**config.mk**
```make
export PLATFORM = asap7
export DESIGN_NAME = display_scan_controller
export DESIGN_NICKNAME = d
export VERILOG_FILES = /design/src/rtl/display_scan_controller.sv
export SDC_FILE = /design/constraint.sdc
export NUM_CORES = 1
export LEC_CHECK = 0
export ABC_CLOCK_PERIOD_IN_PS = 450
export BUFFER_PORTS_ARGS = -buffer_cell BUFx4_ASAP7_75t_R
export CELL_PAD_IN_SITES_DETAIL_PLACEMENT = 1
export CELL_PAD_IN_SITES_GLOBAL_PLACEMENT = 2
export CORE_UTILIZATION = 30
export CORNER = WC
export CTS_CLUSTER_SIZE = 16
export DETAILED_ROUTE_END_ITERATION = 16
export GPL_ROUTABILITY_DRIVEN = 0
export GPL_TIMING_DRIVEN = 1
export HOLD_SLACK_MARGIN = 6.0
export PLACE_DENSITY_LB_ADDON = 0.1
export SYNTH_ARGS = -nofsm -noshare
export SYNTH_HDL_FRONTEND = slang
export SYNTH_SLANG_ARGS = --single-unit
```
**constraint.sdc**
```tcl
# times in ps, capacitances in fF
create_clock -name clk -period 450 [get_ports clk]
set_input_delay 22.5 -clock clk [delete_from_list [all_inputs] [get_ports clk]]
set_output_delay 22.5 -clock clk [all_outputs]
set_load 3 [all_outputs]
```
**src/rtl/display_scan_controller.sv**
```systemverilog
// display_scan_controller: scans one shared hex nibble across NUM_DIGITS
// common-anode 7-segment digits, with a blanking gap before each digit
// and frame-synchronous value updates so multi-digit numbers never tear.
module display_scan_controller #(
  parameter int unsigned NUM_DIGITS = 4,
  parameter int unsigned ON_CYC     = 50000,
  parameter int unsigned BLANK_CYC  = 500
) (
  input  logic                    clk,
  input  logic                    rst,
  input  logic                    habilitar,
  input  logic [4*NUM_DIGITS-1:0] valor,
  input  logic                    actualizar,
  input  logic                    suprimir_ceros,
  output logic [3:0]              numeroMostrar,
  output logic [NUM_DIGITS-1:0]   anodo,
  output logic                    ocupado,
  output logic                    fin_trama
);

  localparam int unsigned DATA_W  = 4 * NUM_DIGITS;
  localparam int unsigned IDX_W   = (NUM_DIGITS > 1) ? $clog2(NUM_DIGITS) : 1;
  localparam int unsigned CNT_MAX = (ON_CYC > BLANK_CYC) ? ON_CYC : BLANK_CYC;
  localparam int unsigned CNT_W   = (CNT_MAX > 1) ? $clog2(CNT_MAX) : 1;

  localparam logic [CNT_W-1:0] ON_LAST    = CNT_W'(ON_CYC - 1);
  localparam logic [CNT_W-1:0] BLANK_LAST = CNT_W'(BLANK_CYC - 1);
  localparam logic [IDX_W-1:0] IDX_LAST   = IDX_W'(NUM_DIGITS - 1);

  typedef enum logic {
    S_BLANK = 1'b0,
    S_ON    = 1'b1
  } estado_t;

  estado_t           estado, estado_n;
  logic [IDX_W-1:0]  idx, idx_n;
  logic [CNT_W-1:0]  cnt, cnt_n;
  logic [DATA_W-1:0] shadow, shadow_n;
  logic [DATA_W-1:0] pend_val, pend_val_n;
  logic              pend, pend_n;

  logic                  wrap;
  logic                  apply_upd;
  logic                  zero_run;
  logic [NUM_DIGITS-1:0] upper_zero;
  logic                  blank_digit;

  // upper_zero[i] = shadow nibbles i..NUM_DIGITS-1 are all zero
  always_comb begin
    zero_run   = 1'b1;
    upper_zero = '0;
    for (int i = int'(NUM_DIGITS) - 1; i >= 0; i--) begin
      zero_run      = zero_run & (shadow[4*i +: 4] == 4'h0);
      upper_zero[i] = zero_run;
    end
  end

  // Output decode from scan state and shadow value
  always_comb begin
    wrap          = (estado == S_ON) && (cnt == ON_LAST) && (idx == IDX_LAST);
    blank_digit   = suprimir_ceros && (idx != '0) && upper_zero[idx];
    numeroMostrar = shadow[{idx, 2'b00} +: 4];
    ocupado       = pend;
    fin_trama     = habilitar && wrap;
    anodo         = '0;
    if (habilitar && (estado == S_ON) && !blank_digit) begin
      anodo = NUM_DIGITS'(1) << idx;
    end
  end

  // Next-state: scan sequencing and update handshake
  always_comb begin
    estado_n   = estado;
    idx_n      = idx;
    cnt_n      = cnt;
    shadow_n   = shadow;
    pend_val_n = pend_val;
    pend_n     = pend;
    apply_upd  = !habilitar || wrap;

    if (!habilitar) begin
      estado_n = S_BLANK;
      idx_n    = '0;
      cnt_n    = '0;
    end else begin
      case (estado)
        S_BLANK: begin
          if (cnt == BLANK_LAST) begin
            cnt_n    = '0;
            estado_n = S_ON;
          end else begin
            cnt_n = cnt + CNT_W'(1);
          end
        end
        S_ON: begin
          if (cnt == ON_LAST) begin
            cnt_n    = '0;
            estado_n = S_BLANK;
            idx_n    = (idx == IDX_LAST) ? '0 : idx + IDX_W'(1);
          end else begin
            cnt_n = cnt + CNT_W'(1);
          end
        end
        default: begin
          estado_n = S_BLANK;
          cnt_n    = '0;
          idx_n    = '0;
        end
      endcase
    end

    // A strobe coinciding with an apply point goes straight to the display
    if (actualizar) begin
      pend_val_n = valor;
    end
    if (apply_upd && actualizar) begin
      shadow_n = valor;
      pend_n   = 1'b0;
    end else if (apply_upd && pend) begin
      shadow_n = pend_val;
      pend_n   = 1'b0;
    end else if (actualizar) begin
      pend_n = 1'b1;
    end
  end

  // State register with synchronous reset
  always_ff @(posedge clk) begin
    if (rst) begin
      estado   <= S_BLANK;
      idx      <= '0;
      cnt      <= '0;
      shadow   <= '0;
      pend_val <= '0;
      pend     <= 1'b0;
    end else begin
      estado   <= estado_n;
      idx      <= idx_n;
      cnt      <= cnt_n;
      shadow   <= shadow_n;
      pend_val <= pend_val_n;
      pend     <= pend_n;
    end
  end

endmodule

```
==> results.json, run 1 <==
{
  "status": "finished clean",
  "drt_iter0_drc": 26,
  "clock_sinks": 52,
  "crit_path_start_kind": "register",
  "min_delay_path_depth": 3,
  "crit_type": "register to register",
  "timing.final.crit_period_ps": 450,
  "htree_levels": 2,
  "worstReg2RegEnd": "cnt[15]",
  "yosysSeqAreaShare": 0.396,
  "drv_slew": 0,
  "layout.nets": 405,
  "clkPwrFrac": 0.270,
  "ys_seq_elements": 52,
  "grt_overflow": 0,
  "yosysUniqueCellTypes": 27,
  "ys_top_cells_by_area": "DFFHQNx1, AO21x1, AOI221x1",
  "max_freq_mhz": 2220,
  "ys.flop_type": "DFFHQNx1",
  "final_util": 0.395,
  "r2r_slack_ps": 0.4,
  "hold_path_end": "pend_val[13]",
  "grt_setup_unrepaired": "yes",
  "grt_pass1_wl_um": 1430,
  "fin_crit_sh": 0.999,
  "yosysTopAreaCell": "DFFHQNx1",
  "nFillCells": 803,
  "synth_area_sq_um": 38.3,
  "m3_length_um": 443,
  "cts-buffers-inserted": 5,
  "drive_above_1_share": 0.401,
  "cts_root_buffer": "BUFx4",
  "worstPathRequired_ps": 519,
  "synthArstFlopShare": 0,
  "reg2regPathDepth": 6,
  "dp_slack_ps": 20.8,
  "maxCapViolCount": 0,
  "holdWs_ps": 20.8,
  "drtAntennaViolNets": 0,
  "clkTransAtPathRegs_ps": 42,
  "dpl_cell_area_sq_um": 43.7,
  "worstPathArrival_ps": 518,
  "design_area_sq_um": 49.1,
  "io_pins": 31,
  "drc": 0,
  "die_y_um": 13.3,
  "power_mw": 0.207,
  "p_per_area_nw_per_um2": 4220,
  "area_delta_synth_final_pct": 28.3,
  "max_slew_margin": 0.448,
  "vias": 2865,
  "p_leak_nw": 602,
  "worstSkewPairLatency_ps": 87,
  "combPwrFrac": 0.169,
  "die_area_sq_um": 177,
  "hpwl_um": 602,
  "viasPerCell": 6.15,
  "synth_nets": 304,
  "intPower_mw": 0.153,
  "rows": 41,
  "slowest_delay_ps": 87,
  "critPathMaxFanout": 3,
  "finalHoldViolCount": 0,
  "setup_tns_ps": 0,
  "wl_m2_um": 366,
  "synth.avg_cell_area_sq_um": 0.135,
  "die_w_um": 13.3,
  "power.share.switching": 0.257,
  "drtPass1Iterations": 3,
  "dp.cells": 397,
  "coreArea_sq_um": 124,
  "yosys_warnings": 1,
  "fin_cells": 466,
  "cp_slowest_cell": "DFFHQNx1",
  "worstPathCellList": "OR4x1, BUFx3, OR5x1, OR4x1, XOR2x2, AND2x2",
  "grt_max_degree": 33,
  "grt_util_all_layers": 0.0638,
  "cts_tree": "done",
  "fin_skew_ps": 5.47,
  "cts_buffer_depth": 2,
  "pwr-share-seq": 0.562,
  "routed_wl_um": 869,
  "synth_top_area_share": 0.396,
  "peakVddDrop_v": 0.00205,
  "min_from": "valor[13]",
  "netlist_instances": 283,
  "worst_pin_slew_ps": 177,
  "grt_pass1_vias": 2930,
  "wl_per_cell_um": 1.86,
  "portBuffers": 30,
  "antennaDiodeCount": 0,
  "dr_wl_m4_um": 32,
  "setup_viol": 0,
  "start_util": 0.308,
  "worst_slack_ps": 0.445,
  "min_path_type": "input port to register",
  "crit_path_end_kind": "register",
  "switching_power_mw": 0.0534,
  "rr_startpoint": "cnt[3]",
  "cpMostUsedCell": "OR4x1"
}
## power by group through the flow
stage / combinational, mW / sequential [mW] / clock, mW
floorplan: 0.0210 / 0.120 / 0
finish: 0.0350 / 0.117 / 0.0559
global route: 0.0371 / 0.117 / 0.0612
global placement: 0.0283 / 0.121 / 0
CTS: 0.0347 / 0.117 / 0.0581
detailed placement: 0.0285 / 0.121 / 0
## worst max-delay path: cells and delay by family (launching register included)
kind                      cells  cell delay [ps]
buffers and inverters         1               39
and+or+nand+nor               4              252
DFF                           1               87
xor gates and xnor gates      1               52
## final cells by class
class | count | area (sq um) | area share
Timing Repair Buffer | 112 | 9.21 | 0.187
Tap cell | 82 | 2.39 | 0.0487
Clock buffer | 7 | 0.744 | 0.0151
Sequential cell | 52 | 15.2 | 0.309
Inverter | 30 | 1.33 | 0.0270
Multi-Input combinational cell | 183 | 20.3 | 0.413
## placed cells by master, fill, tap and decap left out
cell type,synthesis,layout
AND2x2,7,7
AND3x1,18,17
AND3x2,0,1
AND4x1,6,5
AND4x2,0,1
AND5x1,2,2
AO21x1,36,36
AO22x1,15,15
AOI211x1,1,1
AOI21x1,17,17
AOI221x1,15,15
BUFx2,14,79
BUFx3,1,2
BUFx4,0,32
BUFx4f,0,4
BUFx6f,3,2
DFFHQNx1,52,52
INVx1,29,29
INVx2,1,1
NAND2x1,18,18
NOR2x1,4,4
NOR3x2,1,1
OA211x2,7,7
OA21x2,2,2
OAI21x1,8,8
OR2x2,10,10
OR3x1,6,6
OR4x1,3,3
OR5x1,2,2
XNOR2x2,1,1
XOR2x2,4,4
## sequential cells by signal, summed over array words and instances (netlist names)
name      count
ocupado       1
shadow       16
pend_val     16
estado        1
idx           2
cnt          16
## layer usage
| layer | track usage | vias up | share of wire |
|---|---|---|---|
| M1 | - | 1209 | - |
| M7 | 0 | - | 0 |
| M5 | 0.0237 | 0 | 0.030 |
| M2 | 0.138 | 1571 | 0.42 |
| M6 | 0 | 0 | 0 |
| M3 | 0.131 | 63 | 0.51 |
| M4 | 0.0179 | 22 | 0.037 |
## repair_timing
action	4_1_cts	5_1_grt
cloned	0	0
pin swaps	4	6
endpoints found under the hold margin	18	0
hold buffers	51	0
endpoints found under the setup margin	6	9
setup buffers	6	5
gates resized for setup	2	7
## Yosys cell counts, types with 6 or more instances
master / count
OAI21x1: 8
OA211x2: 7
AO21x1: 36
AOI221x1: 15
BUFx2: 14
AND4x1: 6
AOI21x1: 17
AND3x1: 18
AND2x2: 7
AO22x1: 15
NAND2x1: 18
DFFHQNx1: 52
INVx1: 29
OR2x2: 10
OR3x1: 6
## cell families (layout without fill, tap and decap cells)
kind of cell    count (synthesis)  in the layout  share of synthesized area
buf+inv                        48            149                     0.0750
flops                          52             52                      0.396
simple gates                   77             77                      0.188
xor+xnor                        5              5                     0.0209
compound gates                101            101                      0.321
## how the worst max path moves through the flow
stage / start / end / slack [ps]
5_1_grt: cnt[3] / cnt[15] / -9
3_3_place_gp: cnt[3] / cnt[15] / 25
6_report: cnt[3] / cnt[15] / 0.4
3_5_place_dp: cnt[3] / cnt[15] / 21
2_1_floorplan: cnt[0] / cnt[15] / -10
4_1_cts: cnt[0] / fin_trama / -0.3
(Power assumes the default switching activity.)
==> inputs of run 2 (changes only) <==
--- a/config.mk
+++ b/config.mk
@@ -11,6 +11,7 @@
 export CELL_PAD_IN_SITES_GLOBAL_PLACEMENT = 2
 export CORE_UTILIZATION = 30
 export CORNER = WC
+export CTS_BUF_LIST = BUFx8_ASAP7_75t_R
 export CTS_CLUSTER_SIZE = 16
 export DETAILED_ROUTE_END_ITERATION = 16
 export GPL_ROUTABILITY_DRIVEN = 0
==> run 2 against run 1 <==
Against the previous run: worst hold slack worse by 5.8 ps; setup slack better by 14 ps; non-clock buffer count down 42; cell count down 9.0%; clock skew down 1.8 ps; sequential cell count unchanged; global-route usage down 0.35 points; critical path depth down 1; wire length down 4.7%; via count down 6.3%; combinational power down 13%; largest cell class unchanged.
==> results.json, run 2 (same netlist as run 1, synthesis figures left out) <==
{
  "portBuffers": 30,
  "rows": 41,
  "r2r_slack_ps": 24,
  "drtAntennaViolNets": 0,
  "combPwrFrac": 0.136,
  "p_per_area_nw_per_um2": 4810,
  "finalHoldViolCount": 0,
  "grt_pass1_wl_um": 1350,
  "hold_path_end": "pend_val[13]",
  "vias": 2684,
  "wl_m2_um": 366,
  "drv_slew": 0,
  "coreArea_sq_um": 124,
  "clkTransAtPathRegs_ps": 27,
  "dr_wl_m4_um": 29,
  "wl_per_cell_um": 1.95,
  "drive_above_1_share": 0.327,
  "grt_overflow": 0,
  "timing.final.crit_period_ps": 436,
  "use_m4": 0.0183,
  "crit_type": "register to primary output",
  "grt_pass1_vias": 2718,
  "status": "finished clean",
  "critPathMaxFanout": 5,
  "die_w_um": 13.3,
  "max_freq_mhz": 2290,
  "min_delay_path_depth": 2,
  "min_from": "valor[13]",
  "fin_skew_ps": 3.72,
  "cts_root_buffer": "BUFx8",
  "worstReg2RegEnd": "cnt[15]",
  "reg2regPathDepth": 5,
  "crit_path_start_kind": "register",
  "final_common_cell": "DFFHQNx1",
  "crit_path_end_kind": "primary output",
  "start_util": 0.308,
  "use_m2": 0.138,
  "hpwl_um": 602,
  "clock_sinks": 52,
  "use_m3": 0.120,
  "drt_iter0_drc": 32,
  "cts_tree": "done",
  "cts_buffer_depth": 2,
  "area_delta_synth_final_pct": 21.1,
  "worstPathArrival_ps": 413,
  "peakVddDrop_v": 0.00256,
  "grt_util_all_layers": 0.0602,
  "routed_wl_um": 828,
  "power_mw": 0.223,
  "worstPathRequired_ps": 428,
  "p_leak_nw": 552,
  "fin_crit_sh": 0.969,
  "power.share.switching": 0.236,
  "clkPwrFrac": 0.339,
  "cts-buffers-inserted": 5,
  "grt_max_degree": 33,
  "m3_length_um": 409,
  "final_util": 0.373,
  "rr_startpoint": "cnt[2]",
  "max_slew_margin": 0.456,
  "top_regs": "cnt (16), pend_val (16), shadow (16)",
  "die_y_um": 13.3,
  "die_area_sq_um": 177,
  "drtPass1Iterations": 2,
  "worstSkewPairLatency_ps": 71,
  "htree_levels": 2,
  "antennaDiodeCount": 0,
  "viasPerCell": 6.33,
  "drc": 0,
  "pwr-share-seq": 0.526,
  "setup_viol": 0,
  "worst_pin_slew_ps": 174,
  "globalRoute.busiestLayer": "M2",
  "layout.nets": 363,
  "switching_power_mw": 0.0527,
  "fin_cells": 424,
  "io_pins": 31,
  "intPower_mw": 0.170,
  "setup_tns_ps": 0,
  "dp.cells": 397,
  "maxCapViolCount": 0,
  "final_cell_mix": "DFFHQNx1, BUFx2, AO21x1",
  "min_path_type": "input port to register"
}
[run 2: what timing repair did]
action / CTS / global route
setup buffers: 0 / 2
hold buffers: 18 / 0
resized for setup: 0 / 2
hold endpoints to repair: 17 / 0
setup endpoints to repair: 0 / 2
[run 2: how the worst max path moves through the flow]
| stage | startpoint | end | slack, ps | cells past startpoint |
|---|---|---|---|---|
| 2_1_floorplan | cnt[0] | cnt[15] | -10 | 6 |
| 3_3_place_gp | cnt[3] | cnt[15] | 25 | 5 |
| 3_5_place_dp | cnt[3] | cnt[15] | 21 | 5 |
| 4_1_cts | cnt[3] | fin_trama | 1 | 5 |
| 5_1_grt | cnt[2] | fin_trama | -2 | 5 |
| 6_report | cnt[2] | fin_trama | 14 | 5 |
[run 2: cell type report]
type	instances	area, sq um
flip-flops and latches	52	15.2
well taps	82	2.39
multi-input cells	183	20.3
repair buffers	70	5.99
fillers	752	77.9
inverters	30	1.33
clock buffers	7	1.22
[run 2: per-stage QoR]
stage               worst slack [ps]  hold WS, ps  area (sq um)
finish                          14.0         15.0          46.4
global route                   -2.45         14.0          46.4
CTS                             1.18         14.4          46.2
detailed placement              20.8         72.4          43.7
global placement                24.7         72.0          43.7
floorplan                      -10.0         25.4          38.3
[run 2: power groups by stage]
stage	Combinational, mW	Sequential [mW]	Clock, mW
after global placement	0.0283	0.121	0
after global routing	0.0322	0.118	0.0810
after floorplan	0.0210	0.120	0
final	0.0303	0.117	0.0756
after CTS	0.0306	0.117	0.0777
after detailed placement	0.0285	0.121	0
[run 2: routing by layer]
metal,part of all wire,vias up
M5,0.028,0
M2,0.44,1474
M3,0.49,64
M7,0,-
M6,0,0
M1,-,1125
M4,0.035,21
[run 2: critical path, cell delays in order, from the launching register on]
cell	delay, ps
DFFHQNx1	83
OR4x2	92
NOR3x2	29
AND4x2	66
AND2x2	35
BUFx4	37
==> inputs of run 3 (changes only) <==
--- a/config.mk
+++ b/config.mk
@@ -5,7 +5,7 @@
 export SDC_FILE = /design/constraint.sdc
 export NUM_CORES = 1
 export LEC_CHECK = 0
-export ABC_CLOCK_PERIOD_IN_PS = 450
+export ABC_CLOCK_PERIOD_IN_PS = 405
 export BUFFER_PORTS_ARGS = -buffer_cell BUFx4_ASAP7_75t_R
 export CELL_PAD_IN_SITES_DETAIL_PLACEMENT = 1
 export CELL_PAD_IN_SITES_GLOBAL_PLACEMENT = 2
@@ -21,3 +21,4 @@
 export SYNTH_ARGS = -nofsm -noshare
 export SYNTH_HDL_FRONTEND = slang
 export SYNTH_SLANG_ARGS = --single-unit
+export TNS_END_PERCENT = 10
==> constraint.sdc (replaced) <==
# times in ps, capacitances in fF
create_clock -name clk -period 405 [get_ports clk]
set_input_delay 20.25 -clock clk [delete_from_list [all_inputs] [get_ports clk]]
set_output_delay 20.25 -clock clk [all_outputs]
set_load 3 [all_outputs]
==> run 3 against run 2 <==
Against the previous run: register-to-register slack got worse by 39 ps; die area is the same; worst hold slack worse by 2.1 ps; clock-buffer cell count fell by 1; non-clock buffer count rose by 26; cell area up 4.5%; utilization rose by 1.7 points; highest routed layer unchanged; the flow now finishes with violations (setup timing); critical endpoint is now cnt[15].
==> results.json, run 3 (same netlist as run 1, synthesis figures left out) <==
{
  "drv_slew": 0,
  "io_pins": 31,
  "final_cell_mix": "BUFx2, DFFHQNx1, AO21x1",
  "crit_type": "register to register",
  "drc": 0,
  "worstReg2RegEnd": "cnt[15]",
  "regArea_sq_um": 15.2,
  "fin_cells": 451,
  "clock_sinks": 52,
  "maxCapViolCount": 0,
  "routed_wl_um": 849,
  "nFillCells": 761,
  "drive_above_1_share": 0.374,
  "top_regs": "cnt (16), pend_val (16), shadow (16)",
  "worstSkewPairLatency_ps": 71,
  "portBuffers": 30,
  "wl_per_cell_um": 1.88,
  "die_y_um": 13.3,
  "fin_skew_ps": 3.92,
  "drt_iter0_drc": 58,
  "die_area_sq_um": 177,
  "combPwrFrac": 0.145,
  "vias": 2785,
  "dp_slack_ps": -17.9,
  "peakVddDrop_v": 0.00295,
  "cts_buffer_depth": 2,
  "power_mw": 0.247,
  "power.share.switching": 0.249,
  "worst_slack_ps": -15.1,
  "antennaDiodeCount": 0,
  "grt_overflow": 0,
  "worstPathArrival_ps": 474,
  "cts_root_buffer": "BUFx8",
  "multi_input_area_sq_um": 20.3,
  "start_util": 0.308,
  "worst_pin_slew_ps": 177,
  "setup_viol": 10,
  "grt_setup_unrepaired": "yes",
  "violations": "setup timing",
  "layout.nets": 389,
  "r2r_slack_ps": -15,
  "worstPathRequired_ps": 459,
  "status": "complete, but fails checks",
  "clkPwrFrac": 0.328,
  "grt_max_degree": 32,
  "intPower_mw": 0.185,
  "p_leak_nw": 602,
  "min_delay_path_depth": 2,
  "dp.cells": 410,
  "cts-buffers-inserted": 5,
  "hold_path_end": "pend_val[13]",
  "cts_tree": "done",
  "min_from": "valor[13]",
  "max_slew_margin": 0.448,
  "drtAntennaViolNets": 0,
  "viasPerCell": 6.18,
  "finalHoldViolCount": 0,
  "min_path_type": "input port to register",
  "htree_levels": 2,
  "final_util": 0.390,
  "timing.final.crit_period_ps": 420,
  "final_common_cell": "BUFx2",
  "crit_path_start_kind": "register",
  "die_w_um": 13.3,
  "grt_util_all_layers": 0.0620,
  "rows": 41,
  "crit_path_end_kind": "register",
  "p_per_area_nw_per_um2": 5100,
  "rr_startpoint": "cnt[3]",
  "drtPass1Iterations": 2,
  "grt_pass1_vias": 2842,
  "clkTransAtPathRegs_ps": 28,
  "max_freq_mhz": 2380,
  "coreArea_sq_um": 124,
  "switching_power_mw": 0.0614,
  "hpwl_um": 613,
  "critPathMaxFanout": 4,
  "area_delta_synth_final_pct": 26.5,
  "fin_crit_sh": 1.04,
  "grt_pass1_wl_um": 1390,
  "pwr-share-seq": 0.526,
  "reg2regPathDepth": 5
}
[run 3: cell types whose count changed in the layout (fill, tap and decap cells not counted)]
cell	before	now
OR4x1	2	3
BUFx6f	0	4
OR4x2	1	0
BUFx4	30	27
BUFx2	39	61
BUFx3	1	4
BUFx8	7	6
INVx2	1	3
[run 3: worst max-delay path, stage by stage, from the launching register on]
cell and delay [ps]:
DFFHQNx1 84, OR4x1 88, OR5x1 89, OR4x1 65, XOR2x2 50, AND2x2 27
[run 3: metal layers]
metal / up-vias / track usage / wire, um
M1: 1178 / - / -
M2: 1515 / 0.138 / 371
M3: 70 / 0.127 / 419
M4: 22 / 0.0168 / 32
M5: 0 / 0.0206 / 25
M6: 0 / 0 / 0
M7: - / 0 / 0
[run 3: final cells by class]
type	count	share of cell area
sequential	52	0.313
timing repair buffer	96	0.168
clock buffer	6	0.0217
multi-input combinational	183	0.419
inverter	30	0.0274
tap	82	0.0493
clock inverter	2	0.00241
[run 3: how the worst max path moves through the flow]
stage	start	to	slack [ps]	cells after the start
2_1_floorplan	cnt[0]	cnt[15]	-55	6
3_3_place_gp	cnt[3]	cnt[15]	-15	5
3_5_place_dp	cnt[3]	cnt[15]	-18	5
4_1_cts	idx[0]	anodo[2]	-21	6
5_1_grt	cnt[3]	cnt[15]	-26	5
6_report	cnt[3]	cnt[15]	-15	5
[run 3: power by group through the flow]
stage          combinational (mW)  sequential, mW  clock [mW]
2_1_floorplan              0.0233           0.134           0
5_1_grt                    0.0383           0.130      0.0867
3_5_place_dp               0.0326           0.134           0
6_report                   0.0359           0.130      0.0810
3_3_place_gp               0.0324           0.134           0
4_1_cts                    0.0363           0.130      0.0832
[run 3: timing repair]
action,4_1_cts,5_1_grt
pin swaps,10,6
endpoints found under the setup margin,12,36
cloned,0,0
endpoints found under the hold margin,17,0
gates resized for setup,8,2
setup buffers,4,2
hold buffers,27,0
[run 3: metrics by stage]
step | hold WS (ps) | TNS [ps] | cell area [sq um]
final | 13.0 | -76.8 | 48.5
after global routing | 9.62 | -402 | 48.5
after CTS | 9.76 | -136 | 48.3
after detailed placement | 70.4 | -47.2 | 44.7
after global placement | 69.6 | -32.4 | 44.7
after floorplan | 23.1 | -694 | 38.3
